**config.mk**
```make
export PLATFORM = ihp-sg13g2
export DESIGN_NAME = maj3_bit_sampler
export DESIGN_NICKNAME = d
export VERILOG_FILES = /design/src/rtl/maj3_bit_sampler.sv
export SDC_FILE = /design/constraint.sdc
export NUM_CORES = 1
export LEC_CHECK = 0
export BUFFER_PORTS_ARGS = -buffer_cell sg13g2_buf_1
export CAP_MARGIN = 10
export CORE_AREA = 20 20 83 86
export CTS_CLUSTER_DIAMETER = 100
export DETAILED_ROUTE_END_ITERATION = 12
export DIE_AREA = 0 0 103 106
export PLACE_DENSITY = 0.81
export SYNTH_ARGS = -nofsm -noshare
export SYNTH_HDL_FRONTEND = slang
export SYNTH_HIERARCHICAL = 1
export SYNTH_SLANG_ARGS = --single-unit
```
**constraint.sdc**
```tcl
create_clock -name clk -period 2.1 [get_ports clk]
set_input_delay 0.21 -clock clk [delete_from_list [all_inputs] [get_ports clk]]
set_output_delay 0.21 -clock clk [all_outputs]
set_load 0.1 [all_outputs]
```
**src/rtl/maj3_bit_sampler.sv**
```systemverilog
// maj3_bit_sampler: recovers NBITS oversampled serial bits per arm, voting three centre samples.
module majority3 (
    input  logic a,
    input  logic b,
    input  logic c,
    output logic y
);
    assign y = (a & b) | (a & c) | (b & c);
endmodule

module maj3_bit_sampler #(
    parameter int   OVERSAMPLE = 16,
    parameter int   CNT_W      = 4,
    parameter int   NBITS      = 8,
    parameter logic IDLE_LVL   = 1'b1
) (
    input  logic clk,
    input  logic rst,
    input  logic en,
    input  logic arm,
    input  logic rx_in,
    output logic bit_out,
    output logic bit_valid,
    output logic noisy,
    output logic busy,
    output logic done
);
    localparam int MID = OVERSAMPLE / 2;
    typedef enum logic [1:0] {IDLE, HUNT, RUN} state_t;
    state_t state_q, state_d;
    logic sync1_q, rx_s_q, prev_q;
    logic [CNT_W-1:0] tick_q;
    logic [7:0] bit_cnt_q;
    logic s0_q, s1_q, bit_out_q, noisy_q, bit_valid_q, done_q;
    logic edge_w, cap2_w, last_w, vote_w;
    assign edge_w = en & (rx_s_q != prev_q);
    assign cap2_w = en & (state_q == RUN) & (tick_q == CNT_W'(MID + 1));
    assign last_w = bit_cnt_q == 8'(NBITS - 1);
    majority3 u_vote (.a(s0_q), .b(s1_q), .c(rx_s_q), .y(vote_w));
    always_ff @(posedge clk or posedge rst) begin
        if (rst) begin
            state_q     <= IDLE;
            sync1_q     <= IDLE_LVL;
            rx_s_q      <= IDLE_LVL;
            prev_q      <= IDLE_LVL;
            tick_q      <= '0;
            bit_cnt_q   <= '0;
            s0_q        <= 1'b0;
            s1_q        <= 1'b0;
            bit_out_q   <= 1'b0;
            noisy_q     <= 1'b0;
            bit_valid_q <= 1'b0;
            done_q      <= 1'b0;
        end else begin
            state_q     <= state_d;
            sync1_q     <= rx_in;
            rx_s_q      <= sync1_q;
            bit_valid_q <= cap2_w;
            done_q      <= cap2_w & last_w;
            if (en)
                prev_q <= rx_s_q;
            if (state_q == HUNT && edge_w) begin
                tick_q    <= CNT_W'(1);
                bit_cnt_q <= '0;
            end else if (state_q == RUN && en) begin
                tick_q <= (tick_q == CNT_W'(OVERSAMPLE - 1)) ? '0 : tick_q + 1'b1;
                if (tick_q == CNT_W'(MID - 1))
                    s0_q <= rx_s_q;
                if (tick_q == CNT_W'(MID))
                    s1_q <= rx_s_q;
                if (cap2_w) begin
                    bit_out_q <= vote_w;
                    noisy_q   <= !(s0_q == s1_q && s1_q == rx_s_q);
                    bit_cnt_q <= bit_cnt_q + 1'b1;
                end
            end
        end
    end
    // arm is honoured on any cycle; every other transition waits for an en tick
    always_comb begin
        state_d = state_q;
        case (state_q)
            IDLE:    state_d = arm ? HUNT : IDLE;
            HUNT:    state_d = edge_w ? RUN : HUNT;
            RUN:     state_d = (cap2_w && last_w) ? IDLE : RUN;
            default: state_d = IDLE;
        endcase
    end
    always_comb begin
        busy      = state_q != IDLE;
        bit_out   = bit_out_q;
        noisy     = noisy_q;
        bit_valid = bit_valid_q;
        done      = done_q;
    end
endmodule
```
; Yosys cells after proc, flatten, opt, wreduce, memory -nomap -nowiden
; Cells that the tools add are included.
[classes]
n_eq_ne = 10
n_mux = 10
n_addsub = 2
n_bitwise = 10
n_reduce_logical = 13
[ops]
columns = cell, count
row1 = 8-bit 2-to-1 mux, 3
row2 = 4-bit == test (second input constant), 3
row3 = 4-bit 2-to-1 mux, 3
row4 = 3-bit AND reduction, 3
row5 = 8-bit by 1-bit adder with 8-bit output (second input constant), 1
row6 = 8-bit by 3-bit == test with 1-bit output (second input constant), 1
row7 = 1-bit bitwise AND, 7
row8 = 2-bit case mux with 3 select lines, 1
row9 = 2-bit nonzero test, 3
row10 = 4-bit by 1-bit adder with 4-bit output (second input constant), 1
row11 = 4-bit by 3-bit == test with 1-bit output (second input constant), 1
row12 = 1-bit logical AND, 4
row13 = 2-bit 2-to-1 mux, 2
row14 = 1-bit == test, 2
row15 = 2-bit by 1-bit == test with 1-bit output (second input constant), 1
row16 = 2-bit == test (second input constant), 1
row17 = 2-bit zero test, 1
row18 = 1-bit OR, 2
row19 = 2-bit AND reduction, 1
row20 = 1-bit zero test, 1
row21 = 1-bit 2-to-1 mux, 1
row22 = 1-bit != test, 1
row23 = 1-bit inverter, 1
[totals]
out_inout_bits = 5
ff_bits = 23

; Logic depth before layout (Yosys ltp)
; Gate-level depths: netlist of the first run.
[depth]
ltp_word = 6
depth_mapped = 5
depth_no_buf = 4

; Modules after synthesis
; Netlist of the first run, hierarchy kept.
[by_module_without_submodules]
columns = mod, instances, cells_per_inst, area_per_inst_um2
row1 = maj3_bit_sampler, 1, 103, 1954.1
row2 = majority3, 1, 3, 29.0

; Least setup slack after synthesis of the first run
; No wires, ideal clock.
[synth_path]
path_kind = reg-to-reg
start = reg state_q[0]
end = reg bit_cnt_q[7]
path_stages_with_launch = 6
t_arrival_ps = 993
setup_time_ps = 118
period_less_slack_ps = 1111
path_slack_ps = 989
path_cell_list = dfrbpq_1 > nand3b_1 > buf_4 > nor4_2 > nand4_1 > mux2_1
[synth_via]
elab_chain_len = 5
elab_cells_between_ends = 10
[synth_rtl]
columns = element, line
row1 = start: declaration, 30  ; state_t state_q, state_d;
row2 = start signal: assignment, 55  ; state_q <= state_d;
row3 = 2-bit == test, "37, 65"
row4 = 1-bit bitwise AND (2 in series), 37  ; assign cap2_w = en & (state_q == RUN) & (tick_q == CNT_W'(MID + 1));
row5 = 2-bit nonzero test (no source line), n/a
row6 = 2-bit AND reduction (no source line), n/a
row7 = end signal: assignment, 74  ; bit_cnt_q <= bit_cnt_q + 1'b1;
row8 = end: declaration, 33  ; logic [7:0] bit_cnt_q;
; Several ways; a longest one is shown, not always the timed one.
; A chain may end at the register's enable or synchronous reset.

; Final worst setup path of the first run
; Same ends and word-level chain as after synthesis.

==> run metrics, run 1 <==
number of cells on the worst hold path=2; area of placed instances=approximately 2100 um2; final setup skew=around 7.6 ps; count of antenna-violating nets left after detailed routing=0; Bufs on Longest Clock Path=2; Highest Clock Rate=roughly 0.76 GHz; xor and xnor fraction of the mapped netlist area=0.0439; data arrival at the endpoint of the critical path=about 1400 ps; delay of the slowest critical-path stage=approximately 290 ps; minimum period implied by the final worst setup slack=roughly 1300 ps; Critical-path top delay cell=sg13g2_nand3b_1; CP max FO=8; Vert. Die Dim=around 110 um; number of post-CTS setup repair buffers=0; Critical Setup Path Class=reg -> reg; multiplexer fraction of the synthesized cell area=0.0732; Final setup viols=0; Metal2 Track Usage GR=0.0970; Synth Flop Type=sg13g2_dfrbpq_1; number of slew-limit violations in the final report=0; share of cells above drive strength 1=0.0720; synthesized-area fraction occupied by ao, oa, aoi and oai cells=0.0494; number of vias per cell after detailed routing=between 6 and 7; floorplan core area=around 3800 um2; vias in the first global route=around 780; Critical Path Stages=5; pins over their fanout limit=0; number of instances resized during post-cts repair=0; post-synthesis average cell area=18.7 um2; summed negative setup slack over all endpoints=0 ps; Worst IR Drop VDD=slightly above 4000 uV; run status=completed; maximum level of the CTS H-tree=2; commonest non-fill, non-tap cell in the layout=sg13g2_dfrbpq_1; number of warnings printed during yosys synthesis=4; root buffer cell=sg13g2_buf_2; initial antenna violation count=0; number of antenna repair diodes=0; Worst Min Path Start=rx_in; Yosys cell types=24; part of the cycle the worst path needs=0.630; Std-Cell Rows=16; maximum number of pins on one net before global-route repair=9; family with the most delay on the worst path=simple AND/OR/NAND/NOR gates; final RePlAce weighted congestion=approximately 0.47; hold-critical path endpoint=sync1_q; Leak Pwr=around 110 nW; source of the worst register-to-register timing path=state_q[0]; synthesis-stage register bit count=23; total design power=between 0.9 and 1 mW; required time reported for the critical path endpoint=2170 ps; Mapped Cells=about 110; Post-Synthesis Net Count=approximately 110; IO Count=10; clock sink count=23; unrepaired setup endpoints after global routing=no; cell area after technology mapping=between 1500 and 2000 um2; CTS hold repair buffers=0; clock latency at the later pin of the worst-skew pair=around 190 ps; power per cell area=approximately 470 nW/um2; most frequent cells in the layout=23 x sg13g2_dfrbpq_1, 17 x sg13g2_nor2_1, 14 x sg13g2_buf_1; final hold violation count=0; initial standard-cell utilization of the core=0.525; Cell Chain, Critical Path=nand3b_1, nor4_2, buf_1, nand4_1, mux2_1; first-iteration detailed-routing DRC count=65; number of fill cells in the layout=approximately 200; post-placement cell count=119; grt ovf=0; TritonCTS clock tree=built; Place WS=728 ps; Final nets=~130; Simple-Gate Fraction of Synth Area=0.231; count of buffer and inverter cells on the critical path=1; type of the worst min-delay path=in -> reg; Max-Slew Margin vs Limit=0.829; main combinational cell family by area after synthesis=simple AND/OR/NAND/NOR gates; nature of the critical path endpoint=flip-flop; global-route wire length before repair=4.53 mm; clock-pin slew of the registers on the worst-case setup and hold paths=approximately 60 ps; startpoint kind of the worst setup timing path=flip-flop; post-route design area=between 2000 and 2500 um2; max-cap violation count=0; non-filler instance count after layout=about 130; number of buffers created by CTS=5; Slew @ Worst Pin=429 ps; per-cell routed wire length=~22 um; layer carrying the most global-route usage=Metal2; total track usage=0.0376; Worst Reg2Reg Path Length in Cells=5; terminus of the critical flop-to-flop path=bit_cnt_q[7]; IO buf count=9; vias post-DR=approximately 770; router iterations before antenna repair=4; wire length after detailed routing=between 2 and 3 mm; Metal4 Track Usage GR=0; signed area change from the synthesized netlist to the final layout=6.95%; Detail Placement HPWL=roughly 2.1 mm; die span in x=slightly above 100 um; die area=10900 um2; global-route track usage on Metal3=0.0589; final worst slack=777 ps; Reg2Reg Setup Slack=slightly below 800 ps; well tap count=0; DRC=0; post-synthesis sequential area ratio=0.568
## through the flow
stage / hold slack, ps / util
after global routing: 105 / 0.562
final: 119 / 0.562
after detailed placement: 184 / 0.549
after global placement: 185 / 0.549
after CTS: 113 / 0.562
after floorplan: 184 / -
## flip-flops by register name, indices dropped and copies added, names as in the netlist
register and flops:
state_q 2, sync1_q 1, s1_q 1, rx_s_q 1, bit_out 1, s0_q 1, bit_cnt_q 8, tick_q 4
noisy 1, prev_q 1, bit_valid 1, done 1
## worst register-to-register path, stage delays in order (launching register included)
cell             delay [ps]
sg13g2_dfrbpq_1         230
sg13g2_nand3b_1         300
sg13g2_nor4_2           190
sg13g2_buf_1            190
sg13g2_nand4_1          160
sg13g2_mux2_1           160
## worst max path at each step
stage | startpoint | endpoint | slack, ps
6_report | state_q[0] | bit_cnt_q[7] | 780
5_1_grt | state_q[0] | bit_cnt_q[7] | 680
4_1_cts | state_q[0] | bit_cnt_q[7] | 790
3_5_place_dp | en | bit_cnt_q[7] | 730
3_3_place_gp | en | bit_cnt_q[7] | 760
2_1_floorplan | state_q[0] | bit_cnt_q[7] | 990
## layout make-up
cell class              count  area [um2]  area share
clock inverters             1        5.44     0.00257
flip-flops and latches     23        1130       0.531
inverters                  10        54.4      0.0257
clock buffers               5        45.4      0.0214
repair buffers             14         102      0.0479
multi-input cells          72         787       0.371
## report_power, final
group	total [mW]	switching, mW	internal, mW
sequential	0.695	0.0352	0.659
combinational	0.166	0.106	0.0598
clock	0.135	0.0863	0.0491
total	0.996	0.228	0.768
## cells by family after synthesis
logic type | Yosys count
xor+xnor | 6
flops | 23
simple gates | 48
compound gates | 10
buf+inv | 11
mux | 8
## routing by layer
metal	wire, um	vias up
Metal5	0	-
Metal3	1180	10
Metal1	-	412
Metal2	1500	350
Metal4	41	0
## synth_stat cells, drive strengths merged, types with 2 or more instances
cell / count / share of area
dfrbpq: 23 / 0.57
and2: 4 / 0.018
inv: 10 / 0.027
nand4: 3 / 0.016
nand3: 2 / 0.0091
nand2b: 5 / 0.023
o21ai: 5 / 0.023
nor2: 17 / 0.062
nand3b: 3 / 0.019
xnor2: 6 / 0.044
nor4: 4 / 0.033
nand2: 2 / 0.0073
nor2b: 2 / 0.0091
a21oi: 4 / 0.021
mux2: 8 / 0.073
or2: 2 / 0.010
nor3: 2 / 0.0091
Note: power is estimated with default switching activity, not from simulation.
==> run 2: changes to the inputs <==
--- a/config.mk
+++ b/config.mk
@@ -7,11 +7,11 @@
 export LEC_CHECK = 0
 export BUFFER_PORTS_ARGS = -buffer_cell sg13g2_buf_1
 export CAP_MARGIN = 10
-export CORE_AREA = 20 20 83 86
+export CORE_MARGIN = 20
+export CORE_UTILIZATION = 51
 export CTS_CLUSTER_DIAMETER = 100
 export DETAILED_ROUTE_END_ITERATION = 12
-export DIE_AREA = 0 0 103 106
-export PLACE_DENSITY = 0.81
+export PLACE_DENSITY = 0.84
 export SYNTH_ARGS = -nofsm -noshare
 export SYNTH_HDL_FRONTEND = slang
 export SYNTH_HIERARCHICAL = 1
==> constraint.sdc (replaced) <==
create_clock -name clk -period 1.06 [get_ports clk]
set_input_delay 0.106 -clock clk [delete_from_list [all_inputs] [get_ports clk]]
set_output_delay 0.106 -clock clk [all_outputs]
set_load 0.1 [all_outputs]
==> run metrics, run 2 (synthesis gave the netlist of run 1 again) <==
Highest Clock Rate=0.963 GHz (+27%); TritonCTS clock tree=built; number of antenna repair diodes=0 (unchanged); CTS hold repair buffers=0 (unchanged); power per cell area=902 nW/um2 (+92%); number of slew-limit violations in the final report=0 (unchanged); number of vias per cell after detailed routing=6.26 (+1.3%); total track usage=0.0418 (+0.00428); number of buffers created by CTS=5 (unchanged); Detail Placement HPWL=2.36 mm (+13%); commonest non-fill, non-tap cell in the layout=sg13g2_buf_1; Critical-path top delay cell=sg13g2_nor4_2; grt ovf=0 (unchanged); Slew @ Worst Pin=421 ps (-7.55 ps); part of the cycle the worst path needs=0.980 (+0.350); Leak Pwr=90.5 nW (-18%); Cell Chain, Critical Path=nand3b_1, nor4_2, buf_2, nand2_1, mux2_1; floorplan core area=3510 um2 (-7.0%); clock-pin slew of the registers on the worst-case setup and hold paths=70 ps (about the same); Final nets=147 (+12%); final hold violation count=0 (unchanged); tightest hold margin=12.9 ps (-106 ps); Vert. Die Dim=102 um (-3.4%); minimum period implied by the final worst setup slack=1040 ps (-284 ps); vias post-DR=882 (+14%); maximum level of the CTS H-tree=2 (unchanged); wire length after detailed routing=3.06 mm (+12%); wire length on Metal4=157 um (+280%); count of antenna-violating nets left after detailed routing=0 (unchanged); Worst Min Path Start=rx_in; per-cell routed wire length=21.7 um (-0.35%); final RePlAce weighted congestion=0.470 (+0.36%); clock sink count=23 (unchanged); DRC=0 (unchanged); length of routed wiring on Metal2=1.60 mm (+6.7%); die span in x=102 um (-0.63%); required time reported for the critical path endpoint=1140 ps (-1030 ps); initial standard-cell utilization of the core=0.565 (+0.0394); initial antenna violation count=0 (unchanged); maximum number of pins on one net before global-route repair=8 (-1); root buffer cell=sg13g2_buf_2; total design power=2.05 mW (+110%); Bufs on Longest Clock Path=2 (unchanged); vias in the first global route=875 (+12%); type of the worst min-delay path=in -> reg; data arrival at the endpoint of the critical path=1120 ps (-280 ps); Largest register FFs=8 (unchanged); pins over their fanout limit=0 (unchanged); number of fill cells in the layout=165 (-19%); final setup skew=7.51 ps (-0.0604 ps); global-route wire length before repair=4.92 mm (+8.7%); share of cells above drive strength 1=0.156 (+0.0840); launch point of the critical path=state_q[1]; largest registers in the final layout=bit_cnt_q x8, tick_q x4, state_q x2; router iterations before antenna repair=4 (unchanged); Top Metal Used=Metal4; Final Core Density=0.646 (+0.0840); signed area change from the synthesized netlist to the final layout=14.4%; IO buf count=9 (unchanged); unrepaired setup endpoints after global routing=yes; CP max FO=5 (-3); source of the worst register-to-register timing path=state_q[1]; startpoint kind of the worst setup timing path=flip-flop; delay of the slowest critical-path stage=210 ps (-80 ps); Worst IR Drop VDD=5440 uV (+32%); die area=10500 um2 (-4.0%); Critical Setup Path Class=reg -> reg; most frequent cells in the layout=23 x sg13g2_buf_1, 20 x sg13g2_dfrbpq_1, 17 x sg13g2_nor2_1; Largest Register=bit_cnt_q; first-iteration detailed-routing DRC count=74 (+14%); Std-Cell Rows=15 (-1); routed wl Metal3=1.31 mm (+10%); run status=completed; clock latency at the later pin of the worst-skew pair=190 ps (about the same); well tap count=0 (unchanged); Final setup viols=0 (unchanged); nature of the critical path endpoint=flip-flop; max-cap violation count=0 (unchanged); Max-Slew Margin vs Limit=0.832 (+0.00301); summed negative setup slack over all endpoints=0 ps (unchanged); IO Count=10 (unchanged)
## run 2: changes by cell type in the layout (fill, tap and decap cells not counted), sizes merged
cell  change
buf      +16
## run 2: path summary, 6_finish.rpt
| check | endpoint | slack (ps) | cells after the start |
|---|---|---|---|
| max | bit_cnt_q[2] | 20 | 5 |
| min in group asynchronous | bit_cnt_q[6] | 250 | 2 |
| min | sync1_q | 10 | 2 |
| max reg2reg | bit_cnt_q[2] | 20 | 5 |
| min reg2reg | rx_s_q | 200 | 0 |
| max in group asynchronous | prev_q | 550 | 3 |
## run 2: final cells by class
type | count | area [um2] | area share
Inverter | 10 | 56.2 | 0.0248
Clock buffer | 5 | 45.4 | 0.0200
Sequential cell | 23 | 1130 | 0.499
Timing Repair Buffer | 30 | 230 | 0.102
Clock inverter | 1 | 5.44 | 0.00240
Multi-Input combinational cell | 72 | 798 | 0.352
## run 2: power by group
group | internal, mW | total [mW] | switching [mW]
Clock | 0.0971 | 0.263 | 0.165
Sequential | 1.31 | 1.35 | 0.0378
Combinational | 0.165 | 0.431 | 0.267
## run 2: timing repair
action	in CTS	in global routing
setup endpoints to repair	2	10
pin swaps	0	2
endpoints found under the hold margin	0	0
setup buffers	0	4
resized for setup	3	4
cloned	0	0
## run 2: per-layer routing
layer	GRT usage	up-vias
Metal1	-	442
Metal3	0.0636	29
Metal4	0	0
Metal2	0.110	411
Metal5	0	-
## run 2: worst max-delay path: cells and delay by family, from the launching register on
| kind | cells | cell delay (ps) |
|---|---|---|
| flops | 1 | 200 |
| buf+inv | 1 | 170 |
| simple gates | 3 | 410 |
| mux | 1 | 130 |
## run 2: per-stage QoR
stage	instance area, um2	setup WS (ps)	std cells
2_1_floorplan	1980	2.78	106
6_report	2270	21.5	141
4_1_cts	2230	16.2	137
3_3_place_gp	2170	45.9	131
3_5_place_dp	2170	-47.8	131
5_1_grt	2270	-17.3	141
==> run 3: changes to the inputs <==
--- a/config.mk
+++ b/config.mk
@@ -8,10 +8,10 @@
 export BUFFER_PORTS_ARGS = -buffer_cell sg13g2_buf_1
 export CAP_MARGIN = 10
 export CORE_MARGIN = 20
-export CORE_UTILIZATION = 51
+export CORE_UTILIZATION = 35
 export CTS_CLUSTER_DIAMETER = 100
 export DETAILED_ROUTE_END_ITERATION = 12
-export PLACE_DENSITY = 0.84
+export PLACE_DENSITY = 0.64
 export SYNTH_ARGS = -nofsm -noshare
 export SYNTH_HDL_FRONTEND = slang
 export SYNTH_HIERARCHICAL = 1
==> run metrics, run 3 (synthesis gave the netlist of run 1 again) <==
run status=completed; final hold violation count=0 (unchanged); post-route design area=2300 um2 (+1.3%); Worst Min Path Start=rx_in; largest registers in the final layout=bit_cnt_q x8, tick_q x4, state_q x2; count of antenna-violating nets left after detailed routing=0 (unchanged); Multi-input gate area=804 um2 (+0.68%); required time reported for the critical path endpoint=1140 ps (about the same); Reg2Reg Setup Slack=20 ps (about the same); total track usage=0.0326 (-0.00929); power per cell area=926 nW/um2 (+2.6%); maximum number of pins on one net before global-route repair=9 (+1); Largest register FFs=8 (unchanged); Critical Setup Path Class=reg -> reg; vias post-DR=823 (-6.7%); clock sink count=23 (unchanged); Leak Pwr=200 nW (+120%); clock latency at the later pin of the worst-skew pair=190 ps (about the same); floorplan core area=5380 um2 (+53%); non-filler instance count after layout=140 (-0.71%); Max-Slew Margin vs Limit=0.833 (+0.00109); IO buf count=9 (unchanged); Vert. Die Dim=115 um (+13%); data arrival at the endpoint of the critical path=1120 ps (about the same); Bufs on Longest Clock Path=2 (unchanged); max-cap violation count=0 (unchanged); unrepaired setup endpoints after global routing=yes; Critical-path top delay cell=sg13g2_dfrbpq_2; area of placed instances=2160 um2 (-0.25%); root buffer cell=sg13g2_buf_4; number of fill cells in the layout=337 (+100%); family with the most delay on the worst path=simple AND/OR/NAND/NOR gates; type of the worst min-delay path=in -> reg; Highest Clock Rate=0.963 GHz (about the same); post-placement cell count=129 (-1.5%); first-iteration detailed-routing DRC count=39 (-47%); terminus of the critical flop-to-flop path=bit_cnt_q[6]; count of buffer and inverter cells on the critical path=2 (+1); final setup skew=2.46 ps (-5.05 ps); number of antenna repair diodes=0 (unchanged); initial antenna violation count=0 (unchanged); per-cell routed wire length=21.1 um (-2.9%); Detail Placement HPWL=2.17 mm (-8.1%); number of slew-limit violations in the final report=0 (unchanged); Std-Cell Rows=19 (+4); router iterations before antenna repair=4 (unchanged); sequential cell area=1130 um2 (-0.32%); vias in the first global route=832 (-4.9%); Top Metal Used=Metal4; CP max FO=8 (+3); final RePlAce weighted congestion=0.492 (+4.7%); routed wl Metal3=1.25 mm (-4.0%); TritonCTS clock tree=built; Cell Chain, Critical Path=nand3b_1, buf_4, nor4_2, buf_2, nand3_1, mux2_1; length of routed wiring on Metal2=1.65 mm (+3.3%); Final nets=146 (-0.68%); DRC=0 (unchanged); pins over their fanout limit=0 (unchanged); well tap count=0 (unchanged); CTS hold repair buffers=0 (unchanged); delay of the slowest critical-path stage=180 ps (-30 ps); Slew @ Worst Pin=419 ps (-2.74 ps); signed area change from the synthesized netlist to the final layout=15.8%; share of cells above drive strength 1=0.157 (+0.00111); source of the worst register-to-register timing path=state_q[0]; wire length after detailed routing=2.95 mm (-3.6%); die span in x=115 um (+13%); hold-critical path endpoint=sync1_q; nature of the critical path endpoint=flip-flop; number of cells on the worst hold path=2 (unchanged); maximum level of the CTS H-tree=2 (unchanged); Final setup viols=0 (unchanged); minimum period implied by the final worst setup slack=1040 ps (+0.191 ps); launch point of the critical path=state_q[0]; Largest Register=bit_cnt_q; part of the cycle the worst path needs=0.980 (about the same); commonest non-fill, non-tap cell in the layout=sg13g2_dfrbpq_1; number of buffers created by CTS=5 (unchanged); Worst Reg2Reg Path Length in Cells=6 (+1); number of vias per cell after detailed routing=5.88 (-6.0%); die area=13300 um2 (+27%); wire length on Metal4=48 um (-69%); startpoint kind of the worst setup timing path=flip-flop; grt ovf=0 (unchanged); IO Count=10 (unchanged); most frequent cells in the layout=22 x sg13g2_dfrbpq_1, 20 x sg13g2_buf_1, 17 x sg13g2_nor2_1; initial standard-cell utilization of the core=0.369 (-0.196); global-route wire length before repair=4.74 mm (-3.8%); clock-pin slew of the registers on the worst-case setup and hold paths=40 ps (-30 ps); Worst IR Drop VDD=3060 uV (-44%)
-- run 3: changes by cell type in the layout (fill, tap and decap cells not counted) --
| cell | previous run | this run |
|---|---|---|
| sg13g2_buf_2 | 12 | 8 |
| sg13g2_inv_2 | 1 | 0 |
| sg13g2_inv_1 | 10 | 11 |
| sg13g2_nand2b_2 | 0 | 1 |
| sg13g2_nand2b_1 | 5 | 4 |
| sg13g2_dfrbpq_1 | 20 | 22 |
| sg13g2_buf_4 | 0 | 6 |
| sg13g2_dfrbpq_2 | 3 | 1 |
| sg13g2_buf_1 | 23 | 20 |
-- run 3: per-stage QoR --
stage / setup TNS [ps] / setup WS, ps / utilization / hold WS, ps / power, mW
after floorplan: 0 / 2.78 / - / 157 / 1.66
after global placement: 0 / 63.2 / 0.402 / 186 / 1.76
after detailed placement: 0 / 0.453 / 0.402 / 187 / 1.77
after CTS: 0 / 2.18 / 0.421 / 12.8 / 2.13
after global routing: -142 / -40.6 / 0.427 / 11.1 / 2.21
final: 0 / 21.3 / 0.427 / 15.9 / 2.13
-- run 3: worst max path at each step --
stage	to	slack, ps	cells past startpoint
finish	bit_cnt_q[6]	20	6
global route	bit_cnt_q[6]	-40	6
CTS	bit_cnt_q[6]	2	6
detailed placement	bit_cnt_q[6]	0.5	5
global placement	bit_cnt_q[6]	60	5
floorplan	bit_cnt_q[7]	3	5
-- run 3: worst reg2reg max path, delay by kind of cell (launching register included) --
kind	cells	stage delay, ps
and+or+nand+nor	3	340
buffers and inverters	2	250
DFF	1	180
muxes	1	140
-- run 3: power by group --
part,switching (mW),total (mW),internal (mW)
Combinational,0.242,0.401,0.159
Sequential,0.0507,1.37,1.32
Clock,0.180,0.357,0.176
Total,0.473,2.13,1.65
-- run 3: final cells by class --
class	count	share of cell area
inverters	10	0.0237
multi-input cells	72	0.350
flip-flops and latches	23	0.491
repair buffers	29	0.101
clock buffers	5	0.0316
clock inverters	1	0.00237
-- run 3: repair_timing --
item,in CTS,in global routing
resized for setup,0,4
setup endpoints to repair,1,10
setup buffers,3,2
pin swaps,2,2
-- run 3: routing by layer --
metal | vias to the layer above | global-route usage
Metal1 | 443 | -
Metal2 | 366 | 0.0860
Metal3 | 14 | 0.0491
Metal4 | 0 | 0
Metal5 | - | 0
